<file path="config.mk">
export PLATFORM = ihp-sg13g2
export DESIGN_NAME = glacier_spawn_ctrl
export DESIGN_NICKNAME = d
export VERILOG_FILES = /design/src/rtl/glacier_pkg.sv /design/src/rtl/frame_tick_gen.sv /design/src/rtl/glacier_spawn_ctrl.sv
export SDC_FILE = /design/constraint.sdc
export NUM_CORES = 1
export LEC_CHECK = 0
export BUFFER_PORTS_ARGS = -buffer_cell sg13g2_buf_2
export CAP_MARGIN = 20
export CORE_MARGIN = 17
export CORE_UTILIZATION = 57
export CTS_BUF_LIST = sg13g2_buf_16
export CTS_CLUSTER_DIAMETER = 120
export DETAILED_ROUTE_END_ITERATION = 6
export PLACE_DENSITY = 0.92
export REMOVE_ABC_BUFFERS = 1
export SLEW_MARGIN = 10
export SYNTH_ARGS = -nofsm -noshare
export SYNTH_HDL_FRONTEND = slang
export SYNTH_SLANG_ARGS = --single-unit
</file>
<file path="constraint.sdc">
create_clock -name i_clk -period 4 [get_ports i_clk]
set_clock_uncertainty 0.15 [all_clocks]
set_input_delay 0 -clock i_clk [delete_from_list [all_inputs] [get_ports i_clk]]
set_output_delay 0 -clock i_clk [all_outputs]
set_load 0.05 [all_outputs]
</file>
<file path="src/rtl/glacier_pkg.sv">
// Shared constants, FSM state type and LFSR helper for the glacier obstacle scheduler.
package glacier_pkg;

    localparam int SCREEN_H    = 720;
    localparam int SPRITE_SIZE = 128;

    localparam logic [15:0] DEF_SPAWN_X = 16'd276;
    localparam logic [15:0] DEF_SPAWN_Y = 16'd96;
    localparam logic [15:0] DEF_Y_LIMIT = 16'(SCREEN_H - SPRITE_SIZE);

    // Fibonacci taps 16,14,13,11 expressed as bit positions 15,13,12,10
    localparam logic [15:0] LFSR_TAPS = 16'hB400;

    typedef enum logic [1:0] {
        S_WAIT,
        S_UPDATE,
        S_SPAWN,
        S_DONE
    } state_t;

    function automatic logic [15:0] lfsr_next(input logic [15:0] v);
        return {v[14:0], ^(v & LFSR_TAPS)};
    endfunction

endpackage

</file>
<file path="src/rtl/frame_tick_gen.sv">
// Synchronises raw v_sync into the clock domain and emits a registered
// one-cycle tick on each rising edge.
module frame_tick_gen (
    input  logic clk,
    input  logic rst,
    input  logic v_sync,
    output logic tick
);

    logic sync1, sync2, sync3;

    always_ff @(posedge clk or posedge rst) begin
        if (rst) begin
            sync1 <= 1'b0;
            sync2 <= 1'b0;
            sync3 <= 1'b0;
            tick  <= 1'b0;
        end else begin
            sync1 <= v_sync;
            sync2 <= sync1;
            sync3 <= sync2;
            tick  <= sync2 & ~sync3;
        end
    end

endmodule

</file>
<file path="src/rtl/glacier_spawn_ctrl.sv">
// Per-frame glacier slot scheduler: walks slots one per cycle through a shared
// move/retire datapath, then spawns into the lowest free slot on an LFSR-jittered gap.
//
//  state    | meaning
//  S_WAIT   | idle, waiting for a frame tick (or a pending one)
//  S_UPDATE | advance/retire slot idx, one slot per cycle
//  S_SPAWN  | timer countdown / spawn, LFSR step
//  S_DONE   | o_frame_done pulse, outputs stable
module glacier_spawn_ctrl
    import glacier_pkg::*;
#(
    parameter int          N_SLOTS       = 4,
    parameter logic [15:0] SPAWN_X       = DEF_SPAWN_X,
    parameter logic [15:0] SPAWN_Y       = DEF_SPAWN_Y,
    parameter logic [15:0] Y_LIMIT       = DEF_Y_LIMIT,
    parameter logic [15:0] STEP          = 16'd1,
    parameter logic [15:0] SPAWN_GAP_MIN = 16'd32,
    parameter logic [15:0] LFSR_SEED     = 16'hACE1
) (
    input  logic                   i_clk,
    input  logic                   i_reset,
    input  logic                   i_v_sync,
    input  logic                   i_is_finished,
    input  logic                   i_is_dead,
    input  logic                   i_restart,
    output logic [16*N_SLOTS-1:0]  o_slot_x,
    output logic [16*N_SLOTS-1:0]  o_slot_y,
    output logic [N_SLOTS-1:0]     o_active,
    output logic                   o_frame_done,
    output logic                   o_busy,
    output logic                   o_overrun
);

    localparam int               IDX_W    = (N_SLOTS > 1) ? $clog2(N_SLOTS) : 1;
    localparam logic [IDX_W-1:0] LAST_IDX = IDX_W'(N_SLOTS - 1);

    state_t             state;
    logic [IDX_W-1:0]   idx;
    logic [15:0]        slot_x [N_SLOTS];
    logic [15:0]        slot_y [N_SLOTS];
    logic [N_SLOTS-1:0] active;
    logic [15:0]        timer;
    logic [15:0]        lfsr;
    logic               pending;
    logic               tick;
    logic               frozen;
    logic [15:0]        cur_x, cur_y;
    logic               retire;
    logic               free_found;
    logic [IDX_W-1:0]   free_idx;

    frame_tick_gen u_tick (
        .clk    (i_clk),
        .rst    (i_reset),
        .v_sync (i_v_sync),
        .tick   (tick)
    );

    assign frozen = i_is_finished | i_is_dead;
    assign cur_x  = slot_x[idx];
    assign cur_y  = slot_y[idx];
    // Retire test comes before the subtract so x can never wrap below zero.
    assign retire = (cur_x < STEP) || (cur_y >= Y_LIMIT);

    always_comb begin
        free_found = 1'b0;
        free_idx   = '0;
        for (int k = N_SLOTS - 1; k >= 0; k--) begin
            if (!active[k]) begin
                free_found = 1'b1;
                free_idx   = IDX_W'(k);
            end
        end
    end

    always_ff @(posedge i_clk or posedge i_reset) begin
        if (i_reset) begin
            state        <= S_WAIT;
            idx          <= '0;
            for (int k = 0; k < N_SLOTS; k++) begin
                slot_x[k] <= '0;
                slot_y[k] <= '0;
            end
            active       <= '0;
            timer        <= '0;
            lfsr         <= LFSR_SEED;
            pending      <= 1'b0;
            o_frame_done <= 1'b0;
            o_busy       <= 1'b0;
            o_overrun    <= 1'b0;
        end else if (i_restart) begin
            state        <= S_WAIT;
            idx          <= '0;
            active       <= '0;
            timer        <= '0;
            pending      <= 1'b0;
            o_frame_done <= 1'b0;
            o_busy       <= 1'b0;
            o_overrun    <= 1'b0;
        end else begin
            o_frame_done <= 1'b0;
            if (tick && state != S_WAIT) begin
                if (pending)
                    o_overrun <= 1'b1;
                else
                    pending <= 1'b1;
            end
            case (state)
                S_WAIT: begin
                    if (tick || pending) begin
                        state   <= S_UPDATE;
                        idx     <= '0;
                        o_busy  <= 1'b1;
                        // a fresh tick arriving while draining the pending one stays queued
                        pending <= tick && pending;
                    end
                end
                S_UPDATE: begin
                    if (!frozen && active[idx]) begin
                        if (retire) begin
                            active[idx] <= 1'b0;
                        end else begin
                            slot_x[idx] <= cur_x - STEP;
                            slot_y[idx] <= cur_y + STEP;
                        end
                    end
                    if (idx == LAST_IDX)
                        state <= S_SPAWN;
                    else
                        idx <= idx + 1'b1;
                end
                S_SPAWN: begin
                    if (!frozen) begin
                        lfsr <= lfsr_next(lfsr);
                        if (timer != 16'd0) begin
                            timer <= timer - 16'd1;
                        end else if (free_found) begin
                            slot_x[free_idx] <= SPAWN_X;
                            slot_y[free_idx] <= SPAWN_Y;
                            active[free_idx] <= 1'b1;
                            timer            <= SPAWN_GAP_MIN + {11'd0, lfsr[4:0]};
                        end
                    end
                    state        <= S_DONE;
                    o_busy       <= 1'b0;
                    o_frame_done <= 1'b1;
                end
                S_DONE:  state <= S_WAIT;
                default: state <= S_WAIT;
            endcase
        end
    end

    always_comb begin
        for (int k = 0; k < N_SLOTS; k++) begin
            o_slot_x[16*k +: 16] = slot_x[k];
            o_slot_y[16*k +: 16] = slot_y[k];
        end
    end

    assign o_active = active;

endmodule

</file>
==> flow_summary.toml, run 1 <==
[cts]
clock-sinks = 176
numCtsBuffers = 49
clk_latency_ps = 290
cts_resized = 0
cts_max_level = 5
cts_tree = "done"
clockBufferDepth = 3
root_buffer = "buf_16"
cts_setup_buffers = 0
clk_pin_slew_ps = 20

[critical_path]
cp-end-kind = "register"
critical_path.max_stage_delay_ps = 510
critPathLaunchType = "register"
path_cells = "buf_2 -> buf_1 -> mux4_1 -> or4_1 -> nor2_1 -> a221oi_1 -> o21ai_1 -> buf_1 -> buf_1 -> nand2_1 -> o21ai_1"
critPathBufInv = 4
crit_path_max_fanout = 8
slowest_stage = "o21ai_1"
r2r_start = "idx[1]"
cp_common_cell = "buf_1"
r2r_cells = 11
regToRegSetupSlack_ps = 750
required_ps = 3990
cpLargestDelayFamily = "buffers and inverters"
r2r-end = "o_slot_x[31]"
path_class = "register to register"
crit_arrival_ps = 3240

[synthesis]
yosysUniqueCellTypes = 36
synth_common_cells = "dfrbpq_1 (176), o21ai_1 (130), nand2_1 (110)"
yosysTopAreaCellShare = 0.579
yosysMostFrequentCell = "dfrbpq_1"
synth_cells = 768
yosys_warnings = 1
netlist_area_um2 = 14900
ys.flop_type = "dfrbpq_1"
synth_seq_cells = 176
ys_seq_area_frac = 0.579
synth.largest_area_cell = "dfrbpq_1"
ys_top_cells_by_area = "dfrbpq_1 (58%), o21ai_1 (7.9%), mux4_1 (6.9%)"
avgSynthCellArea_um2 = 19.4

[global_routing]
grt_pass1_vias = 7167
grt_overflow_total = 0
antenna_found_initial = 0
track_usage = 0.124
grt_pass1_wl_um = 54300
grt_max_degree = 17

[placed_design]
place_hpwl_um = 24600
dp_slack_ps = 951
port-buffer-count = 140
place_congestion = 0.549

[finish]
fillerInstances = 969
drive_gt1_frac = 0.199
finalNetCount = 990
n_antenna_cell = 0
area_delta_synth_final_pct = 24.6

[drt]
routed_wl_um = 36000
ant_nets = 0
metal2_length_um = 17500
wire_per_inst_um = 36.1
drt_iter0_markers = 600
vias = 7141
dr_wl_metal4_um = 3420
drc = 0
vias_per_cell = 7.16
wl_metal3_um = 15100
dr.pass1.iters = 5

[sta]
drv_slew = 0
fin_setup_tns_ps = 0
slew_headroom = 0.793
drv_fanout = 1
max_freq_mhz = 307
fin_crit_ps = 3250
fin_crit_sh = 0.813
setup_viol = 0
setup_ws_ps = 747
worst_slew_pin_slew_ps = 520
hold_ws_ps = 32.9
rsz0062_at_grt = "false"
finalHoldViolCount = 0

[run]
maxCapViolations = 0

[power_and_ir_drop]
swShare = 0.152
ir_worst_vdd_uv = 3200
power.switching_w = 0.000757
p_clk_frac = 0.498
power.leakage_nw = 616
p_seq_frac = 0.478
p_int_w = 0.00421
p_total_w = 0.00496
pwr-share-comb = 0.023
powerDensity_nw_per_um2 = 268

[worst_hold_path]
hold_depth = 2
worst_hold_path.endpoint = "u_tick.sync1"
hold_path_class = "input pin to register"
min_from = "i_v_sync"

[floorplan]
dieArea_um2 = 38300
floorplan.initialDensity = 0.582
die_h_um = 196
n_tap_cell = 0
coreArea_um2 = 25600
fp.dieW_um = 196
rows = 42
ioPinCount = 141

[status]
outcome = "finished, violations left"
violations = "fanout limit"
[layout make-up]
cell class                 count  area (µm²)  area share
sequential                   176        8620       0.465
multi-input combinational    504        5540       0.299
clock buffer                  49        2220       0.120
timing repair buffer         221        1910       0.103
inverter                      32         174     0.00939
clock inverter                16        87.1     0.00469
[logic make-up (layout without fill, tap and decap cells)]
family,after synthesis,after routing,synth area share
and+or+nand+nor,263,263,0.152
AOI/OAI and AO/OA,181,181,0.117
DFF,176,176,0.579
buffers and inverters,88,318,0.0492
muxes,34,34,0.0776
xor gates and xnor gates,26,26,0.0253
[registers in the layout, indices dropped and copies added, names as in the netlist]
name          count
state             2
o_slot_x         64
o_active          4
u_tick.sync3      1
o_overrun         1
lfsr             16
o_slot_y         64
o_busy            1
idx               2
timer            16
u_tick.sync2      1
u_tick.sync1      1
o_frame_done      1
pending           1
u_tick.tick       1
[layout by cell type (no fill, tap or decap)]
| master | count |
|---|---|
| nand2_2 | 1 |
| and4_1 | 2 |
| buf_16 | 49 |
| nand2b_2 | 2 |
| nand2_1 | 110 |
| nand4_1 | 2 |
| buf_2 | 143 |
| mux4_1 | 27 |
| buf_1 | 73 |
| or2_1 | 8 |
| o21ai_1 | 130 |
| a21oi_2 | 1 |
| mux2_1 | 7 |
| nor2_1 | 30 |
| or3_1 | 6 |
| nor3_1 | 15 |
| inv_1 | 48 |
| nor2_2 | 1 |
| nor4_1 | 9 |
| nand3_1 | 8 |
| dfrbpq_1 | 176 |
| nor2b_1 | 12 |
| a21o_1 | 10 |
| xor2_1 | 11 |
| xnor2_1 | 15 |
| a21oi_1 | 15 |
| nand2b_1 | 13 |
| dlygate4sd3_1 | 5 |
| a221oi_1 | 6 |
| nand3b_1 | 2 |
| a22oi_1 | 19 |
| and2_1 | 33 |
| nor4_2 | 1 |
| and3_1 | 1 |
| or4_1 | 6 |
| nor2b_2 | 1 |
[per-layer routing]
metal / global-route usage / vias up / part of all wire
Metal1: - / 3272 / -
Metal2: 0.313 / 3394 / 0.48
Metal3: 0.179 / 461 / 0.42
Metal4: 0.0214 / 14 / 0.095
Metal5: 0 / - / 0.0020
[worst max-delay path by stage]
stage                    to     from  slack (ps)  cells after the start
6_report       o_slot_x[31]   idx[1]         750                     11
5_1_grt        o_slot_x[30]   idx[1]         620                     11
4_1_cts        o_slot_x[31]   idx[0]         840                     10
3_5_place_dp   o_slot_y[20]   idx[1]         950                     11
3_3_place_gp   o_slot_x[27]   idx[1]        1140                     11
2_1_floorplan        idx[0]  i_reset         650                      1
[per-stage QoR]
step / instances / instance area (µm²) / utilization
finish: 998 / 18600 / 0.725
global route: 998 / 18600 / 0.725
CTS: 998 / 18600 / 0.725
detailed placement: 928 / 16200 / 0.631
global placement: 928 / 16200 / 0.631
floorplan: 712 / 14300 / -
[what timing repair did]
item                       CTS  global route
hold endpoints to repair    17             0
setup endpoints to repair    0             0
hold buffers                 5             0
[worst reg2reg max path, stage by stage, from the launching register on]
cell and delay [ps]:
dfrbpq_1 270, buf_2 220, buf_1 320, mux4_1 350, or4_1 230, nor2_1 130
a221oi_1 250, o21ai_1 510, buf_1 290, buf_1 230, nand2_1 100, o21ai_1 70
[power by group through the flow]
stage               clock, W  sequential, W  combinational (W)
finish               0.00247        0.00237           0.000116
CTS                  0.00247        0.00237           0.000114
detailed placement         0        0.00239           0.000109
floorplan                  0        0.00242          0.0000725
global placement           0        0.00239           0.000107
global route         0.00256        0.00237           0.000122
No activity file was read; power rests on OpenSTA's default activity.
==> inputs of run 2 (changes only) <==
--- a/config.mk
+++ b/config.mk
@@ -8,11 +8,11 @@
 export BUFFER_PORTS_ARGS = -buffer_cell sg13g2_buf_2
 export CAP_MARGIN = 20
 export CORE_MARGIN = 17
-export CORE_UTILIZATION = 57
+export CORE_UTILIZATION = 51
 export CTS_BUF_LIST = sg13g2_buf_16
 export CTS_CLUSTER_DIAMETER = 120
 export DETAILED_ROUTE_END_ITERATION = 6
-export PLACE_DENSITY = 0.92
+export PLACE_DENSITY = 0.87
 export REMOVE_ABC_BUFFERS = 1
 export SLEW_MARGIN = 10
 export SYNTH_ARGS = -nofsm -noshare
==> constraint.sdc (replaced) <==
create_clock -name i_clk -period 2.95 [get_ports i_clk]
set_clock_uncertainty 0.15 [all_clocks]
set_input_delay 0 -clock i_clk [delete_from_list [all_inputs] [get_ports i_clk]]
set_output_delay 0 -clock i_clk [all_outputs]
set_load 0.05 [all_outputs]
==> run 2 against run 1 <==
Effect of this change:
- final cell count up 1.7%
- sequential cell count unchanged
- the flow still finishes with violations (fanout limit)
- highest routed layer unchanged
- clock-buffer cell count unchanged
- critical endpoint is now o_slot_x[28]
- first-iteration DRC count down 22%
==> flow_summary.toml, run 2 (synthesis gave the netlist of run 1 again) <==
[finish]
area_delta_synth_final_pct = 25.6
n_antenna_cell = 0
drive_gt1_frac = 0.209
final_common_cell = "dfrbpq_1"
final_area_um2 = 18700
finalNetCount = 1007
final_cell_mix = "dfrbpq_1 (176), buf_2 (152), o21ai_1 (130)"

[sta]
drv_fanout = 1
slew_headroom = 0.811
rsz0062_at_grt = "false"
fin_crit_sh = 0.960
fin_crit_ps = 2830
fin_setup_tns_ps = 0
drv_slew = 0
finalHoldViolCount = 0
setup_viol = 0
worst_slew_pin_slew_ps = 475
max_freq_mhz = 353

[drt]
vias_per_cell = 6.77
dr.pass1.iters = 4
metal2_length_um = 17800
drc = 0
ant_nets = 0
routed_wl_um = 34300
vias = 6875
dr_wl_metal4_um = 2140
wire_per_inst_um = 33.8
wl_metal3_um = 14400
drt_iter0_markers = 471

[critical_path]
path_cells = "buf_2 -> buf_2 -> mux4_1 -> nor4_1 -> and2_1 -> a221oi_1 -> o21ai_1 -> nand2b_2 -> buf_1 -> o21ai_1"
regToRegSetupSlack_ps = 120
cpLargestDelayFamily = "buffers and inverters"
r2r-end = "o_slot_x[28]"
required_ps = 2950
slowest_stage = "mux4_1"
crit_path_max_fanout = 8
critPathLaunchType = "register"
r2r_cells = 10
cp-end-kind = "register"
path_class = "register to register"
crit_start = "idx[0]"
r2r_start = "idx[0]"
critPathBufInv = 3
crit_arrival_ps = 2830
critical_path.max_stage_delay_ps = 320

[floorplan]
dieArea_um2 = 42000
rows = 44
n_tap_cell = 0
die_h_um = 205
floorplan.initialDensity = 0.526
ioPinCount = 141
coreArea_um2 = 28300
fp.dieW_um = 205

[placed_design]
place_area_um2 = 16300
place_congestion = 0.536
port-buffer-count = 140
place_hpwl_um = 24600

[global_routing]
track_usage = 0.108
grt_pass1_wl_um = 51400
antenna_found_initial = 0
grt_overflow_total = 0
grt_max_degree = 17
grt_pass1_vias = 6895

[power_and_ir_drop]
powerDensity_nw_per_um2 = 359
power.leakage_nw = 778
ir_worst_vdd_uv = 3870

[status]
outcome = "finished, violations left"
violations = "fanout limit"

[run]
maxCapViolations = 0

[worst_hold_path]
hold_depth = 5
min_from = "i_is_finished"
hold_path_class = "input pin to register"
worst_hold_path.endpoint = "lfsr[1]"

[cts]
root_buffer = "buf_16"
clock-sinks = 176
clk_pin_slew_ps = 20
cts_max_level = 5
clockBufferDepth = 3
clk_latency_ps = 300
numCtsBuffers = 49
cts_tree = "done"
## run 2: changes by cell type in the layout (fill, tap and decap cells not counted), sizes merged
cell	previous run	this run
dlygate4sd3	5	4
buf	265	283
## run 2: routing by layer
layer,share of wire,track usage
Metal3,0.42,0.158
Metal4,0.062,0.00656
Metal2,0.52,0.281
Metal5,0.00023,0
## run 2: stage by stage
step	total power, W	setup WS, ps	std cells	hold WS (ps)	utilization
global placement	0.00338	406	936	-55.8	0.574
finish	0.00671	119	1015	23.8	0.660
floorplan	0.00338	-398	712	-118	-
CTS	0.00671	51.0	1005	15.6	0.657
detailed placement	0.00339	213	936	-53.5	0.574
global route	0.00684	3.13	1015	4.44	0.660
## run 2: timing repair
item / CTS / global route
hold buffers: 4 / 0
gates resized for setup: 0 / 3
endpoints found under the setup margin: 0 / 29
setup buffers: 0 / 10
hold endpoints to repair: 12 / 0
## run 2: worst max-delay path by stage
stage | cells past startpoint | slack (ps) | to
after floorplan | 1 | -400 | idx[0]
after global placement | 10 | 410 | o_slot_y[49]
after detailed placement | 10 | 210 | o_slot_y[51]
after CTS | 10 | 50 | o_slot_y[51]
after global routing | 10 | 3 | o_slot_x[28]
final | 10 | 120 | o_slot_x[28]
## run 2: layout make-up
type / count / area [µm²]
clock inverter: 16 / 87.1
clock buffer: 49 / 2220
inverter: 32 / 174
multi-input combinational: 504 / 5550
fill: 1188 / 9620
sequential: 176 / 8620
timing repair buffer: 238 / 2060
## run 2: power by group
part           total, W  internal, W  switching, W
clock network   0.00334      0.00242      0.000920
logic          0.000153    0.0000718     0.0000810
registers       0.00322      0.00321    0.00000734
total           0.00671      0.00570       0.00101
## run 2: worst min-delay path: stages
cell and delay, ps:
buf_2 50, nor2_1 90, nand2_1 150, nand2_1 80, o21ai_1 40
==> inputs of run 3 (changes only) <==
--- a/config.mk
+++ b/config.mk
@@ -7,13 +7,16 @@
 export LEC_CHECK = 0
 export BUFFER_PORTS_ARGS = -buffer_cell sg13g2_buf_2
 export CAP_MARGIN = 20
+export CELL_PAD_IN_SITES_DETAIL_PLACEMENT = 0
+export CELL_PAD_IN_SITES_GLOBAL_PLACEMENT = 1
 export CORE_MARGIN = 17
-export CORE_UTILIZATION = 51
+export CORE_UTILIZATION = 42
 export CTS_BUF_LIST = sg13g2_buf_16
 export CTS_CLUSTER_DIAMETER = 120
 export DETAILED_ROUTE_END_ITERATION = 6
 export PLACE_DENSITY = 0.87
 export REMOVE_ABC_BUFFERS = 1
+export SKIP_LAST_GASP = 1
 export SLEW_MARGIN = 10
 export SYNTH_ARGS = -nofsm -noshare
 export SYNTH_HDL_FRONTEND = slang
==> run 3 against run 2 <==
Effect of this change:
- the run still ends with fanout limit unresolved
- combinational power barely moved
- clock power barely moved
- hold slack gained 9.6 ps
- final cell count shrank 0.99%
==> flow_summary.toml, run 3 (synthesis gave the netlist of run 1 again) <==
[status]
outcome = "finished, violations left"
violations = "fanout limit"

[sta]
worst_slew_pin_slew_ps = 397
setup_viol = 0
hold_ws_ps = 33.4
fin_crit_ps = 2640
finalHoldViolCount = 0
max_freq_mhz = 379
drv_slew = 0
rsz0062_at_grt = "false"
setup_ws_ps = 308
slew_headroom = 0.842
fin_crit_sh = 0.896
drv_fanout = 1

[global_routing]
grt_overflow_total = 0
grt_pass1_vias = 6712
antenna_found_initial = 0
grt_max_degree = 17
track_usage = 0.0884
grt_pass1_wl_um = 49900

[power_and_ir_drop]
ir_worst_vdd_uv = 7220
p_clk_frac = 0.498
p_total_w = 0.00671
power.leakage_nw = 1150
pwr-share-comb = 0.023
power.switching_w = 0.00101
swShare = 0.150
p_seq_frac = 0.480
powerDensity_nw_per_um2 = 360
p_int_w = 0.00571

[finish]
drive_gt1_frac = 0.202
finalNetCount = 997
final_area_um2 = 18600
final_common_cell = "dfrbpq_1"
n_antenna_cell = 0
final_cell_mix = "dfrbpq_1 (176), buf_2 (145), o21ai_1 (130)"
area_delta_synth_final_pct = 25.0

[critical_path]
cp-end-kind = "register"
critPathLaunchType = "register"
required_ps = 2960
crit_arrival_ps = 2650
path_class = "register to register"
crit_path_max_fanout = 8

[run]
maxCapViolations = 0

[placed_design]
place_hpwl_um = 25100
place_congestion = 0.553
port-buffer-count = 140
place_area_um2 = 16300
dp_slack_ps = 311

[drt]
drc = 0
wire_per_inst_um = 33.2
vias_per_cell = 6.52
drt_iter0_markers = 377
routed_wl_um = 33300
dr.pass1.iters = 4
ant_nets = 0
vias = 6556

[cts]
numCtsBuffers = 49
cts_setup_buffers = 0
clockBufferDepth = 3
cts_max_level = 5
clk_latency_ps = 290
cts_tree = "done"
clock-sinks = 176
clk_pin_slew_ps = 20
root_buffer = "buf_16"

[floorplan]
floorplan.initialDensity = 0.429
n_tap_cell = 0
rows = 49
dieArea_um2 = 49400
die_h_um = 222
ioPinCount = 141
coreArea_um2 = 34800
fp.dieW_um = 222

[worst_hold_path]
hold_path_class = "input pin to register"
-- run 3: cell count changes in the layout (fill, tap and decap cells not counted), sizes merged --
cell | previous run | this run
buf | 283 | 273
-- run 3: power by group through the flow --
stage,logic [W],clock network [W],registers (W)
floorplan,0.0000982,0,0.00328
global placement,0.000148,0,0.00324
detailed placement,0.000150,0,0.00324
CTS,0.000154,0.00335,0.00322
global route,0.000164,0.00345,0.00322
finish,0.000153,0.00334,0.00322
-- run 3: per-stage QoR --
| stage | util | TNS, ps | std cells |
|---|---|---|---|
| floorplan | - | -82110 | 712 |
| global placement | 0.468 | 0 | 936 |
| detailed placement | 0.468 | 0 | 936 |
| CTS | 0.536 | 0 | 1005 |
| global route | 0.536 | 0 | 1005 |
| finish | 0.536 | 0 | 1005 |
-- run 3: path summary, 6_finish.rpt --
check                      cells after the start          from           end  slack, ps
setup reg to reg                               9        idx[0]  o_slot_x[19]        310
setup / recovery                               9        idx[0]  o_slot_x[19]        310
hold / removal                                 2      i_v_sync  u_tick.sync1         30
max in group asynchronous                      5       i_reset  o_slot_x[46]       1930
min in group asynchronous                      3       i_reset  o_slot_y[14]        110
hold reg to reg                                0  u_tick.sync1  u_tick.sync2         40
-- run 3: cell type report --
| cell class | instances | area (µm²) |
|---|---|---|
| flip-flops and latches | 176 | 8620 |
| clock inverters | 16 | 87.1 |
| fillers | 1871 | 16100 |
| clock buffers | 49 | 2220 |
| multi-input cells | 504 | 5540 |
| repair buffers | 228 | 1980 |
| inverters | 32 | 174 |
-- run 3: worst max-delay path: stages (launching register included) --
cell and delay (ps):
dfrbpq_1 370, buf_2 240, mux4_1 300, nor4_1 260, and2_1 170, a221oi_1 180
o21ai_1 390, buf_1 290, nand2_1 100, o21ai_1 50
-- run 3: layer usage --
layer | vias to the layer above | global-route usage | routed length (µm) | share of wire
Metal1 | 3288 | - | - | -
Metal2 | 3106 | 0.225 | 17500 | 0.52
Metal5 | - | 0 | 0 | 0
Metal3 | 162 | 0.137 | 14600 | 0.44
Metal4 | 0 | 0 | 1220 | 0.037
-- run 3: what timing repair did --
| item | in CTS | in global routing |
|---|---|---|
| gates resized for setup | 0 | 0 |
| endpoints found under the hold margin | 18 | 0 |
| hold buffers | 4 | 0 |
